===== config.mk =====
export PLATFORM = ihp-sg13g2
export DESIGN_NAME = fuzz_round_sequencer
export DESIGN_NICKNAME = d
export VERILOG_FILES = /design/src/rtl/fuzz_round_sequencer.sv
export SDC_FILE = /design/constraint.sdc
export NUM_CORES = 1
export LEC_CHECK = 0
export BUFFER_PORTS_ARGS = -buffer_cell sg13g2_buf_2
export CAP_MARGIN = 10
export CORE_MARGIN = 20
export CORE_UTILIZATION = 59
export DETAILED_ROUTE_END_ITERATION = 16
export PLACE_DENSITY = 0.86
export SLEW_MARGIN = 20
export SYNTH_ARGS = -nofsm -noshare
export SYNTH_HDL_FRONTEND = slang
export SYNTH_SLANG_ARGS = --single-unit

===== constraint.sdc =====
create_clock -name clock -period 2.64 [get_ports clock]
set_input_delay 0.66 -clock clock [delete_from_list [all_inputs] [get_ports clock]]
set_output_delay 0.66 -clock clock [all_outputs]
set_load 0.1 [all_outputs]

===== src/rtl/fuzz_round_sequencer.sv =====
// Round sequencer for back-to-back fuzz runs: it drives DUT reset, watches tohost and timeout, and runs the collect and reload handshakes.
// Optional stagnation/watchdog interrupt on stall_irq is built only when SEQ_STALL_IRQ_EN is defined.
module fuzz_round_sequencer #(
  parameter int unsigned     COV_W          = 30,
  parameter int unsigned     MAX_WAIT_CYCLE = 1000,
  parameter int unsigned     SCALE_SHIFT    = 19,
  parameter int unsigned     WATCHDOG_LIMIT = 50000,
  parameter longint unsigned TIMEOUT_CYCLES = 64'd2000000000,
  parameter int unsigned     RESET_HOLD     = 4
) (
  input  logic             clock,
  input  logic             reset,
  input  logic             enable,
  input  logic [63:0]      tohost,
  input  logic [COV_W-1:0] cov,
  output logic             dut_reset,
  output logic             stall_irq,
  output logic             collect_req,
  input  logic             collect_ack,
  input  logic             collect_keep,
  output logic             reload_req,
  input  logic             reload_ack,
  output logic             round_done,
  output logic [1:0]       round_status,
  output logic [63:0]      round_cycles,
  output logic [31:0]      round_count,
  output logic             halted
);

  typedef enum logic [2:0] {
    S_IDLE, S_HOLD, S_RUN, S_COLLECT, S_RELOAD, S_HALT
  } state_t;

  localparam logic [1:0] ST_NONE    = 2'd0;
  localparam logic [1:0] ST_PASS    = 2'd1;
  localparam logic [1:0] ST_TIMEOUT = 2'd2;

  localparam int unsigned         HOLD_W       = $clog2(RESET_HOLD + 1);
  localparam logic [HOLD_W-1:0]   HOLD_INIT    = HOLD_W'(RESET_HOLD);
  localparam logic [HOLD_W-1:0]   HOLD_LAST    = HOLD_W'(1);
  // The round ends on the cycle whose increment reaches TIMEOUT_CYCLES.
  localparam logic [63:0]         TIMEOUT_LAST = 64'(TIMEOUT_CYCLES - 64'd1);

  state_t            state_q, state_d;
  logic [HOLD_W-1:0] hold_q, hold_d;
  logic              end_pass, end_timeout, start_run;

  // NOTE: every signal driven here gets a default first, so no path can leave one unassigned and infer a latch.
  always_comb begin
    state_d     = state_q;
    hold_d      = hold_q;
    end_pass    = 1'b0;
    end_timeout = 1'b0;
    case (state_q)
      S_IDLE: begin
        if (enable) begin
          state_d = S_HOLD;
          hold_d  = HOLD_INIT;
        end
      end
      S_HOLD: begin
        hold_d = hold_q - HOLD_LAST;
        if (hold_q == HOLD_LAST) state_d = S_RUN;
      end
      S_RUN: begin
        if (tohost[0]) begin
          state_d  = S_COLLECT;
          end_pass = 1'b1;
        end else if (round_cycles >= TIMEOUT_LAST) begin
          state_d     = S_COLLECT;
          end_timeout = 1'b1;
        end
      end
      S_COLLECT: begin
        if (collect_ack) state_d = collect_keep ? S_RELOAD : S_HALT;
      end
      S_RELOAD: begin
        if (reload_ack) begin
          state_d = S_HOLD;
          hold_d  = HOLD_INIT;
        end
      end
      S_HALT:  state_d = S_HALT;
      default: state_d = S_IDLE;
    endcase
  end

  assign start_run = (state_q == S_HOLD) && (state_d == S_RUN);

  // NOTE: reset is synchronous and active-high, so it is tested inside the clocked block rather than in the sensitivity list.
  // NOTE: state registers use non-blocking assignments so all flops update together on the edge.
  always_ff @(posedge clock) begin
    if (reset) begin
      state_q      <= S_IDLE;
      hold_q       <= '0;
      dut_reset    <= 1'b1;
      collect_req  <= 1'b0;
      reload_req   <= 1'b0;
      halted       <= 1'b0;
      round_done   <= 1'b0;
      round_status <= ST_NONE;
      round_cycles <= '0;
      round_count  <= '0;
    end else begin
      state_q     <= state_d;
      hold_q      <= hold_d;
      // Outputs are registered from the next state so they line up with it.
      dut_reset   <= (state_d != S_RUN);
      collect_req <= (state_d == S_COLLECT);
      reload_req  <= (state_d == S_RELOAD);
      halted      <= (state_d == S_HALT);
      round_done  <= end_pass | end_timeout;
      if (start_run) begin
        round_count  <= round_count + 32'd1;
        round_cycles <= '0;
        round_status <= ST_NONE;
      end else if (state_q == S_RUN) begin
        if (round_cycles != '1) round_cycles <= round_cycles + 64'd1;
        if (end_pass)         round_status <= ST_PASS;
        else if (end_timeout) round_status <= ST_TIMEOUT;
      end
    end
  end

`ifdef SEQ_STALL_IRQ_EN
  logic [COV_W-1:0] pre_cov;
  logic [31:0]      stag_cnt, stag_nxt, wdog_cnt, wdog_nxt;
  logic [63:0]      stag_thresh;
  logic             stall_d;
  logic [63:1]      unused_tohost;

  assign unused_tohost = tohost[63:1];

  // Counters only run while the round stays in RUN; leaving RUN (pass or timeout) clears them at once.
  always_comb begin
    stag_nxt = '0;
    wdog_nxt = '0;
    if ((state_q == S_RUN) && (state_d == S_RUN)) begin
      if (cov != pre_cov)       stag_nxt = '0;
      else if (stag_cnt != '1)  stag_nxt = stag_cnt + 32'd1;
      else                      stag_nxt = stag_cnt;
      wdog_nxt = (wdog_cnt != '1) ? wdog_cnt + 32'd1 : wdog_cnt;
    end
    stag_thresh = 64'(MAX_WAIT_CYCLE) * (64'(cov >> SCALE_SHIFT) + 64'd1);
    stall_d     = (64'(stag_nxt) >= stag_thresh) || (wdog_nxt >= WATCHDOG_LIMIT);
  end

  always_ff @(posedge clock) begin
    if (reset) begin
      pre_cov   <= '0;
      stag_cnt  <= '0;
      wdog_cnt  <= '0;
      stall_irq <= 1'b0;
    end else begin
      pre_cov   <= cov;
      stag_cnt  <= stag_nxt;
      wdog_cnt  <= wdog_nxt;
      stall_irq <= stall_d;
    end
  end
`else
  logic unused_inputs;

  assign unused_inputs = ^{tohost[63:1], cov};
  assign stall_irq     = 1'b0;
`endif

endmodule

==> results of run 1 <==
## worst max-delay path, cell delays in order (launching register included)
cell and delay (ns):
dfrbpq_1 0.26, nand4_1 0.33, nor4_2 0.26, nand4_1 0.46, buf_1 0.28, nor4_2 0.16
mux2_1 0.19
## report_power, final
| group | switching [µW] | internal [µW] | total [µW] |
|---|---|---|---|
| sequential | 7.64 | 2250 | 2250 |
| clock | 458 | 910 | 1370 |
| combinational | 96.3 | 35.5 | 132 |
| total | 562 | 3190 | 3750 |
## Yosys cell counts (all sizes together), types with 10 or more instances
master,n
dfrbpq,109
nor2,101
buf,68
mux2,65
and2,55
a21oi,51
nor3,38
inv,33
nor4,33
nand4,30
nand2,28
nand3,28
o21ai,22
and4,17
or3,17
nor2b,10
## logic make-up after synthesis
| logic type | count (synthesis) | synth area share |
|---|---|---|
| simple gates | 388 | 0.318 |
| flops | 109 | 0.433 |
| buf+inv | 101 | 0.0731 |
| compound gates | 80 | 0.0677 |
| mux | 65 | 0.0956 |
| xor+xnor | 10 | 0.0118 |
| other cells | 2 | 0.00118 |
## layout make-up
cell class	count	area, µm²	area share
sequential	109	5340	0.366
inverter	33	180	0.0123
tie	110	798	0.0547
multi-input combinational	543	6070	0.416
timing repair buffer	168	1440	0.0987
clock inverter	3	16.3	0.00112
clock buffer	17	749	0.0513
## registers in the layout, indices dropped and copies added, names as in the netlist
signal and count:
collect_req 1, dut_reset 1, halted 1, hold_q 3, reload_req 1, round_count 32, round_cycles 64, round_done 1
round_status 2, state_q 3
## how the worst max path moves through the flow
stage / end / depth (start not counted)
finish: round_cycles[48] / 6
global route: round_cycles[48] / 6
CTS: round_cycles[58] / 5
detailed placement: round_status[1] / 7
global placement: round_status[1] / 7
floorplan: round_cycles[39] / 9
## metal layers
metal | track usage | vias to the layer above
Metal5 | 0 | -
Metal1 | - | 3048
Metal3 | 0.142 | 115
Metal2 | 0.239 | 2496
Metal4 | 0 | 5
## through the flow
step                std cells  power (µW)  instance area, µm²  hold slack [ns]
floorplan                 863        2370               13100            0.279
global placement          963        2400               13800            0.297
detailed placement        963        2400               13800            0.302
CTS                       983        3780               14600            0.311
global route              983        3860               14600            0.325
finish                    983        3750               14600            0.307
==> impl_metrics.tcl, run 1 <==
set metrics [dict create \
    outcome "finished with violations" \
    violations "fanout limit" \
    cellLeakagePower_uw 0.426 \
    antenna_found_initial 0 \
    die_x_um 185 \
    min_path_cells 2 \
    io_buffer_count 109 \
    start_util 0.612 \
    yosysSeqAreaShare 0.433 \
    final_common_cell "buf_2" \
    diodes 0 \
    dp_hpwl_um 18100 \
    r2r_setup_slack_ns 0.58 \
    skew_ns 0.00748 \
    drive_above_1_share 0.179 \
    cp-end-kind "flip-flop" \
    finalWorstSetupSlack_ns 0.577 \
    wl_per_cell_um 23.7 \
    final_cell_mix "113 x buf_2, 109 x dfrbpq_1, 109 x tiehi, 101 x nor2_1, 65 x mux2_1" \
    ys_top_cells_by_area "dfrbpq_1 43%, mux2_1 9.6%, nor2_1 5.9%" \
    rsz0062_at_grt "no" \
    crit_path_start "round_cycles[21]" \
    cts_max_path_buffers 2 \
    drc 0 \
    fin_tns_setup_ns 0 \
    finalCoreUtilization 0.725 \
    fin_nets 1082 \
    hold_path_class "reg2reg" \
    slew_headroom 0.813 \
    num_tap_cells 0 \
    ioPinCount 204 \
    antenna_left 0 \
    grt_use_total 0.0924 \
    ir_worst_vdd_v 0.00515 \
    core_area_mm2 0.0201 \
    die_y_um 185 \
    maxCapViolCount 0 \
    cts_tree "built" \
    synth_cell_type_count 35 \
    root_buffer "buf_8" \
    drt-initial-drc-count 284 \
    syn_area_mm2 0.0123 \
    min_period_ns 2.06 \
    fin_crit_sh 0.781 \
    drt_wl_total_um 23300 \
    cts_setup_buffers 0 \
    gp_congestion 0.514 \
    drt_pass1_iterations 5 \
    reg2regPathDepth 6 \
    syn_area_per_cell_um2 16.3 \
    metal2_length_um 12700 \
    min_to "hold_q[2]" \
    power_per_cell_area_mw_per_mm2 257 \
    synth_top_cell_area_share 0.433 \
    crit_path_max_fanout 8 \
    cts-resized-gates 0 \
    cts.sinks 109 \
    vias 5664 \
    fmax_mhz 485 \
    overflow 0 \
    routed-wl-metal4_um 536 \
    setup.worst_path.class "reg2reg" \
    netlist_instances 755 \
    htreeDepth 4 \
    r2r_start "round_cycles[21]" \
    timing.rr.end "round_cycles[48]" \
    ys.flop_type "dfrbpq_1" \
    fanout_violations 1 \
    setup_viol 0 \
    start_kind "flip-flop" \
    clk_latency_ns 0.30 \
    nFillCells 936 \
    clk_pin_slew_worst_paths_ns 0.03 \
    synth_top_cell_by_area "dfrbpq_1" \
    required_ns 2.81 \
    worst_slew_pin_slew_ns 0.469 \
    rows 37 \
    ys_ff_latch 109 \
    yosysWarnings 1 \
    metal3_length_um 10000 \
    first_global_vias 5745 \
    grt_start_max_net_pins 17 \
    hold_buffers 0 \
    cp.arrival_ns 2.24 \
    top_layer "Metal5" \
    hold_viol 0 \
    die_area_mm2 0.0341 \
    via_per_inst 5.76 \
    pre_cts_ws_ns 0.605 \
    maxSlewViolCount 0 \
    area_growth_pct 18.4 \
    grt_pass1_wl_um 37000 \
    cts_inserted_buffers 17 \
    worstHoldStart "hold_q[2]" \
]
Power figures use the tool's default switching activity.
==> inputs of run 2 (changes only) <==
Settings changed: CORE_UTILIZATION 59 to 54, PLACE_DENSITY 0.86 to 0.79.
Clock period 2.64 ns to 2 ns, I/O delays scaled along.
==> run 2 against run 1 <==
Effect of this change: the flow still finishes with violations (fanout limit); non-clock buffer count grew 9; critical path type unchanged; sequential share of layout area shrank 0.19 points; total power up 32%; die area up 7.2%; largest power group unchanged; register-to-register slack worse by 0.36 ns; sequential power rose by 32%; worst setup slack worse by 0.36 ns; utilization fell by 6.4 points; via count decreased by 1.5%; critical path depth grew 1; first-iteration DRC count grew 7.7%; flip-flop and latch count did not move.
==> impl_metrics.tcl, run 2 (synthesis results as in run 1) <==
set metrics [dict create \
    ir_worst_vdd_v 0.0148 \
    p_sw_frac 0.150 \
    area_growth_pct 19.0 \
    hold_viol 0 \
    htreeDepth 4 \
    cts_inserted_buffers 17 \
    grt_use_metal3 0.131 \
    nFillCells 1173 \
    grt_start_max_net_pins 17 \
    grt_use_total 0.0848 \
    cellLeakagePower_uw 0.538 \
    die_x_um 191 \
    grt_pass1_wl_um 36300 \
    cts.sinks 109 \
    dp_hpwl_um 18200 \
    setup_viol 0 \
    busiest_layer "Metal2" \
    final_common_cell "buf_2" \
    num_tap_cells 0 \
    core_area_mm2 0.0222 \
    slew_headroom 0.864 \
    drive_above_1_share 0.183 \
    reg2regPathDepth 7 \
    clockPowerShare 0.365 \
    maxSlewViolCount 0 \
    worstHoldStart "hold_q[2]" \
    final_area_mm2 0.0147 \
    clk_pin_slew_worst_paths_ns 0.03 \
    min_period_ns 1.78 \
    drt_wl_total_um 22900 \
    metal4_usage 0 \
    start_util 0.555 \
    instances_no_fill 992 \
    diodes 0 \
    crit_path_end "round_cycles[48]" \
    r2r_setup_slack_ns 0.22 \
    p_comb_frac 0.036 \
    top_register "round_cycles" \
    wl_per_cell_um 23.1 \
    fanout_violations 1 \
    skew_ns 0.00392 \
    drc 0 \
    worst_slew_pin_slew_ns 0.340 \
    rows 39 \
    cts_tree "built" \
    finalCoreUtilization 0.660 \
    crit_path_start "round_cycles[22]" \
    gr-usage-metal2 0.219 \
    seq_power_share 0.600 \
    hold_path_class "reg2reg" \
    switchingPower_uw 745 \
    overflow 0 \
    fin_nets 1091 \
    crit_path_max_fanout 8 \
    ioPinCount 204 \
    start_kind "flip-flop" \
    fin_crit_sh 0.889 \
    cts_max_path_buffers 2 \
    maxCapViolCount 0 \
    final_cell_mix "119 x buf_2, 109 x dfrbpq_1, 109 x tiehi, 101 x nor2_1, 65 x mux2_1" \
    drt-initial-drc-count 306 \
    fmax_mhz 562 \
    die_y_um 191 \
    gp_congestion 0.514 \
    drt_pass1_iterations 4 \
    cp-end-kind "flip-flop" \
    clk_latency_ns 0.30 \
    cts_setup_buffers 0 \
    largest_register_ffs 64 \
    dpl.cell_count 972 \
    die_area_mm2 0.0365 \
    via_per_inst 5.62 \
    required_ns 2.18 \
    io_buffer_count 109 \
    setup.worst_path.class "reg2reg" \
    hold_buffers 0 \
    outcome "finished with violations" \
    timing.rr.end "round_cycles[48]" \
    rsz0062_at_grt "no" \
    violations "fanout limit" \
    vias 5577 \
    cts-resized-gates 0 \
    p_int_uw 4220 \
    fin_tns_setup_ns 0 \
    reg.largest.list "round_cycles: 64 flops, round_count: 32 flops" \
    first_global_vias 5652 \
    r2r_start "round_cycles[22]" \
    antenna_left 0 \
    root_buffer "buf_8" \
    cp.arrival_ns 1.96 \
    antenna_found_initial 0 \
    power_per_cell_area_mw_per_mm2 338 \
    placed_area_mm2 0.0139 \
]
-- run 2: critical path, stage by stage, from the launching register on --
cell and delay [ns]:
dfrbpq_1 0.26, nand4_1 0.28, nor4_2 0.24, nand4_1 0.16, buf_2 0.17, buf_1 0.20, nor4_2 0.17, mux2_1 0.19
-- run 2: stage by stage --
step,setup WS (ns),hold WS (ns),power [µW]
after floorplan,0.189,0.279,3130
after global placement,0.146,0.296,3170
after detailed placement,0.137,0.303,3180
after CTS,0.215,0.312,5000
after global routing,0.0887,0.337,5100
final,0.222,0.305,4960
-- run 2: power by group through the flow --
stage	sequential [µW]	clock, µW	combinational [µW]
floorplan	3010	0	120
global placement	3000	0	169
detailed placement	3000	0	173
CTS	2980	1850	174
global route	2980	1920	199
finish	2980	1810	176
-- run 2: final cells by class --
| type | instances | area, µm² | area share |
|---|---|---|---|
| timing repair buffer | 177 | 1520 | 0.103 |
| inverter | 33 | 180 | 0.0122 |
| sequential | 109 | 5340 | 0.364 |
| multi-input combinational | 543 | 6070 | 0.414 |
| clock inverter | 3 | 16.3 | 0.00111 |
| tie | 110 | 798 | 0.0544 |
| clock buffer | 17 | 749 | 0.0511 |
-- run 2: routing by layer --
layer / up-vias / wire length, µm / share of wire
Metal5: - / 0 / 0
Metal3: 98 / 9930 / 0.43
Metal2: 2407 / 12500 / 0.54
Metal1: 3072 / - / -
Metal4: 0 / 529 / 0.023
-- run 2: worst min-delay path by stage --
stage	slack, ns	cells past startpoint	to
finish	0.31	2	hold_q[2]
global route	0.34	2	hold_q[2]
CTS	0.31	2	hold_q[2]
detailed placement	0.30	2	hold_q[2]
global placement	0.30	2	hold_q[2]
floorplan	0.28	2	hold_q[2]
==> inputs of run 3 (changes only) <==
Settings changed: CORE_UTILIZATION 54 to 49, PLACE_DENSITY 0.79 to 0.75.
Clock period 2 ns to 1.6 ns, I/O delays scaled along.
==> run 3 against run 2 <==
Effect of this change: the run still ends with fanout limit unresolved; total power up 28%; hold slack worse by 0.043 ns; register-to-register slack worse by 0.14 ns; routed wire length up 7.1%.
==> impl_metrics.tcl, run 3 (synthesis results as in run 1) <==
set metrics [dict create \
    die_area_mm2 0.0395 \
    power_per_cell_area_mw_per_mm2 416 \
    routed-wl-metal4_um 558 \
    clk_pin_slew_worst_paths_ns 0.03 \
    gp_congestion 0.500 \
    cts_max_path_buffers 2 \
    htreeDepth 4 \
    r2r_setup_slack_ns 0.08 \
    cts.sinks 109 \
    crit_path_max_fanout 6 \
    cellLeakagePower_uw 0.662 \
    io_buffer_count 109 \
    fanout_violations 1 \
    antenna_left 0 \
    crit_path_start "round_cycles[23]" \
    via_per_inst 5.53 \
    dp_hpwl_um 19200 \
    hold_path_class "in2reg" \
    multiInputGateArea_mm2 0.00608 \
    hold_buffers 0 \
    finalWorstSetupSlack_ns 0.0804 \
    fin_nets 1136 \
    die_y_um 199 \
    start_util 0.502 \
    drc 0 \
    worstHoldStart "reset" \
    diodes 0 \
    vias 5799 \
    grt_start_max_net_pins 17 \
    metal3_length_um 10400 \
    violations "fanout limit" \
    cts_tree "built" \
    grt_pass1_wl_um 38400 \
    die_x_um 199 \
    skew_ns 0.00362 \
    largest_register_ffs 64 \
    drt-initial-drc-count 352 \
    placed_area_mm2 0.0143 \
    min_to "hold_q[1]" \
    clk_latency_ns 0.30 \
    slew_headroom 0.866 \
    ioPinCount 204 \
    rows 41 \
    drt_wl_total_um 24600 \
    nFillCells 1288 \
    timing.rr.end "round_cycles[26]" \
    antenna_found_initial 0 \
    regArea_mm2 0.00545 \
    final_cell_mix "127 x buf_2, 109 x tiehi, 100 x nor2_1, 99 x buf_1, 65 x mux2_1" \
    drive_above_1_share 0.245 \
    core_area_mm2 0.0245 \
    min_period_ns 1.52 \
    fmax_mhz 658 \
    top_register "round_cycles" \
    hold_viol 0 \
    root_buffer "buf_8" \
    finalPower_uw 6350 \
    pre_cts_ws_ns 0.00220 \
    reg.largest.list "round_cycles: 64 flops, round_count: 32 flops" \
    cts_inserted_buffers 17 \
    start_kind "flip-flop" \
    fin_tns_setup_ns 0 \
    ir_worst_vdd_v 0.0141 \
    outcome "finished with violations" \
    overflow 0 \
    wl_per_cell_um 23.4 \
    maxSlewViolCount 0 \
    first_global_vias 5921 \
    grt_use_total 0.0836 \
    r2r_start "round_cycles[23]" \
    reg2regPathDepth 8 \
    min_path_cells 2 \
    maxCapViolCount 0 \
    area_growth_pct 23.8 \
    metal2_length_um 13600 \
    worst_slew_pin_slew_ns 0.336 \
    setup.worst_path.class "reg2reg" \
    timing.hold.ws_ns 0.263 \
    num_tap_cells 0 \
    setup_viol 0 \
    drt_pass1_iterations 4 \
    final_area_mm2 0.0153 \
    cp.arrival_ns 1.71 \
    fin_crit_sh 0.950 \
    final_common_cell "buf_2" \
    cp-end-kind "flip-flop" \
    required_ns 1.79 \
]
==> run 3: cell count changes in the layout (fill, tap and decap cells not counted) <==
cell / before / now
dfrbpq_1: 109 / 51
dfrbpq_2: 0 / 58
buf_1: 57 / 99
buf_2: 119 / 127
buf_4: 0 / 7
and4_1: 17 / 16
and4_2: 0 / 1
nor2_1: 101 / 100
nor2_2: 0 / 1
==> run 3: layout make-up <==
type | count | share of cell area
multi-input cells | 543 | 0.398
tie cells | 110 | 0.0523
clock buffers | 29 | 0.0548
clock inverters | 3 | 0.00107
flip-flops and latches | 109 | 0.357
inverters | 33 | 0.0118
repair buffers | 222 | 0.125
==> run 3: power breakdown <==
part | internal, µW | switching (µW)
Combinational | 66.8 | 164
Sequential | 3710 | 11.2
Clock | 1590 | 809
Total | 5370 | 984
==> run 3: timing repair <==
| item | 4_1_cts | 5_1_grt |
|---|---|---|
| setup buffers | 0 | 11 |
| resized for setup | 0 | 4 |
| setup endpoints to repair | 0 | 38 |
==> run 3: routing by layer <==
| metal | global-route usage | share of wire |
|---|---|---|
| Metal2 | 0.219 | 0.56 |
| Metal3 | 0.126 | 0.42 |
| Metal4 | 0.000227 | 0.023 |
| Metal5 | 0 | 0 |
==> run 3: worst max path at each step <==
stage                       endpoint  slack [ns]  cells past startpoint
CTS                 round_cycles[38]        0.04                      7
floorplan           round_cycles[39]      -0.002                      7
global route        round_cycles[45]       -0.03                      9
detailed placement   round_status[0]       0.002                      7
finish              round_cycles[26]        0.08                      8
global placement     round_status[0]       0.001                      7
==> run 3: worst max-delay path, stage by stage (launching register included) <==
cell	delay [ns]
dfrbpq_2	0.21
nand4_1	0.21
buf_1	0.12
buf_1	0.10
or4_1	0.21
nor4_2	0.20
buf_1	0.15
nor3_1	0.07
mux2_1	0.14
==> run 3: per-stage QoR <==
step | utilization | cells
final | 0.622 | 1049
after global placement | 0.583 | 1006
after CTS | 0.617 | 1038
after floorplan | - | 863
after global routing | 0.622 | 1049
after detailed placement | 0.583 | 1006
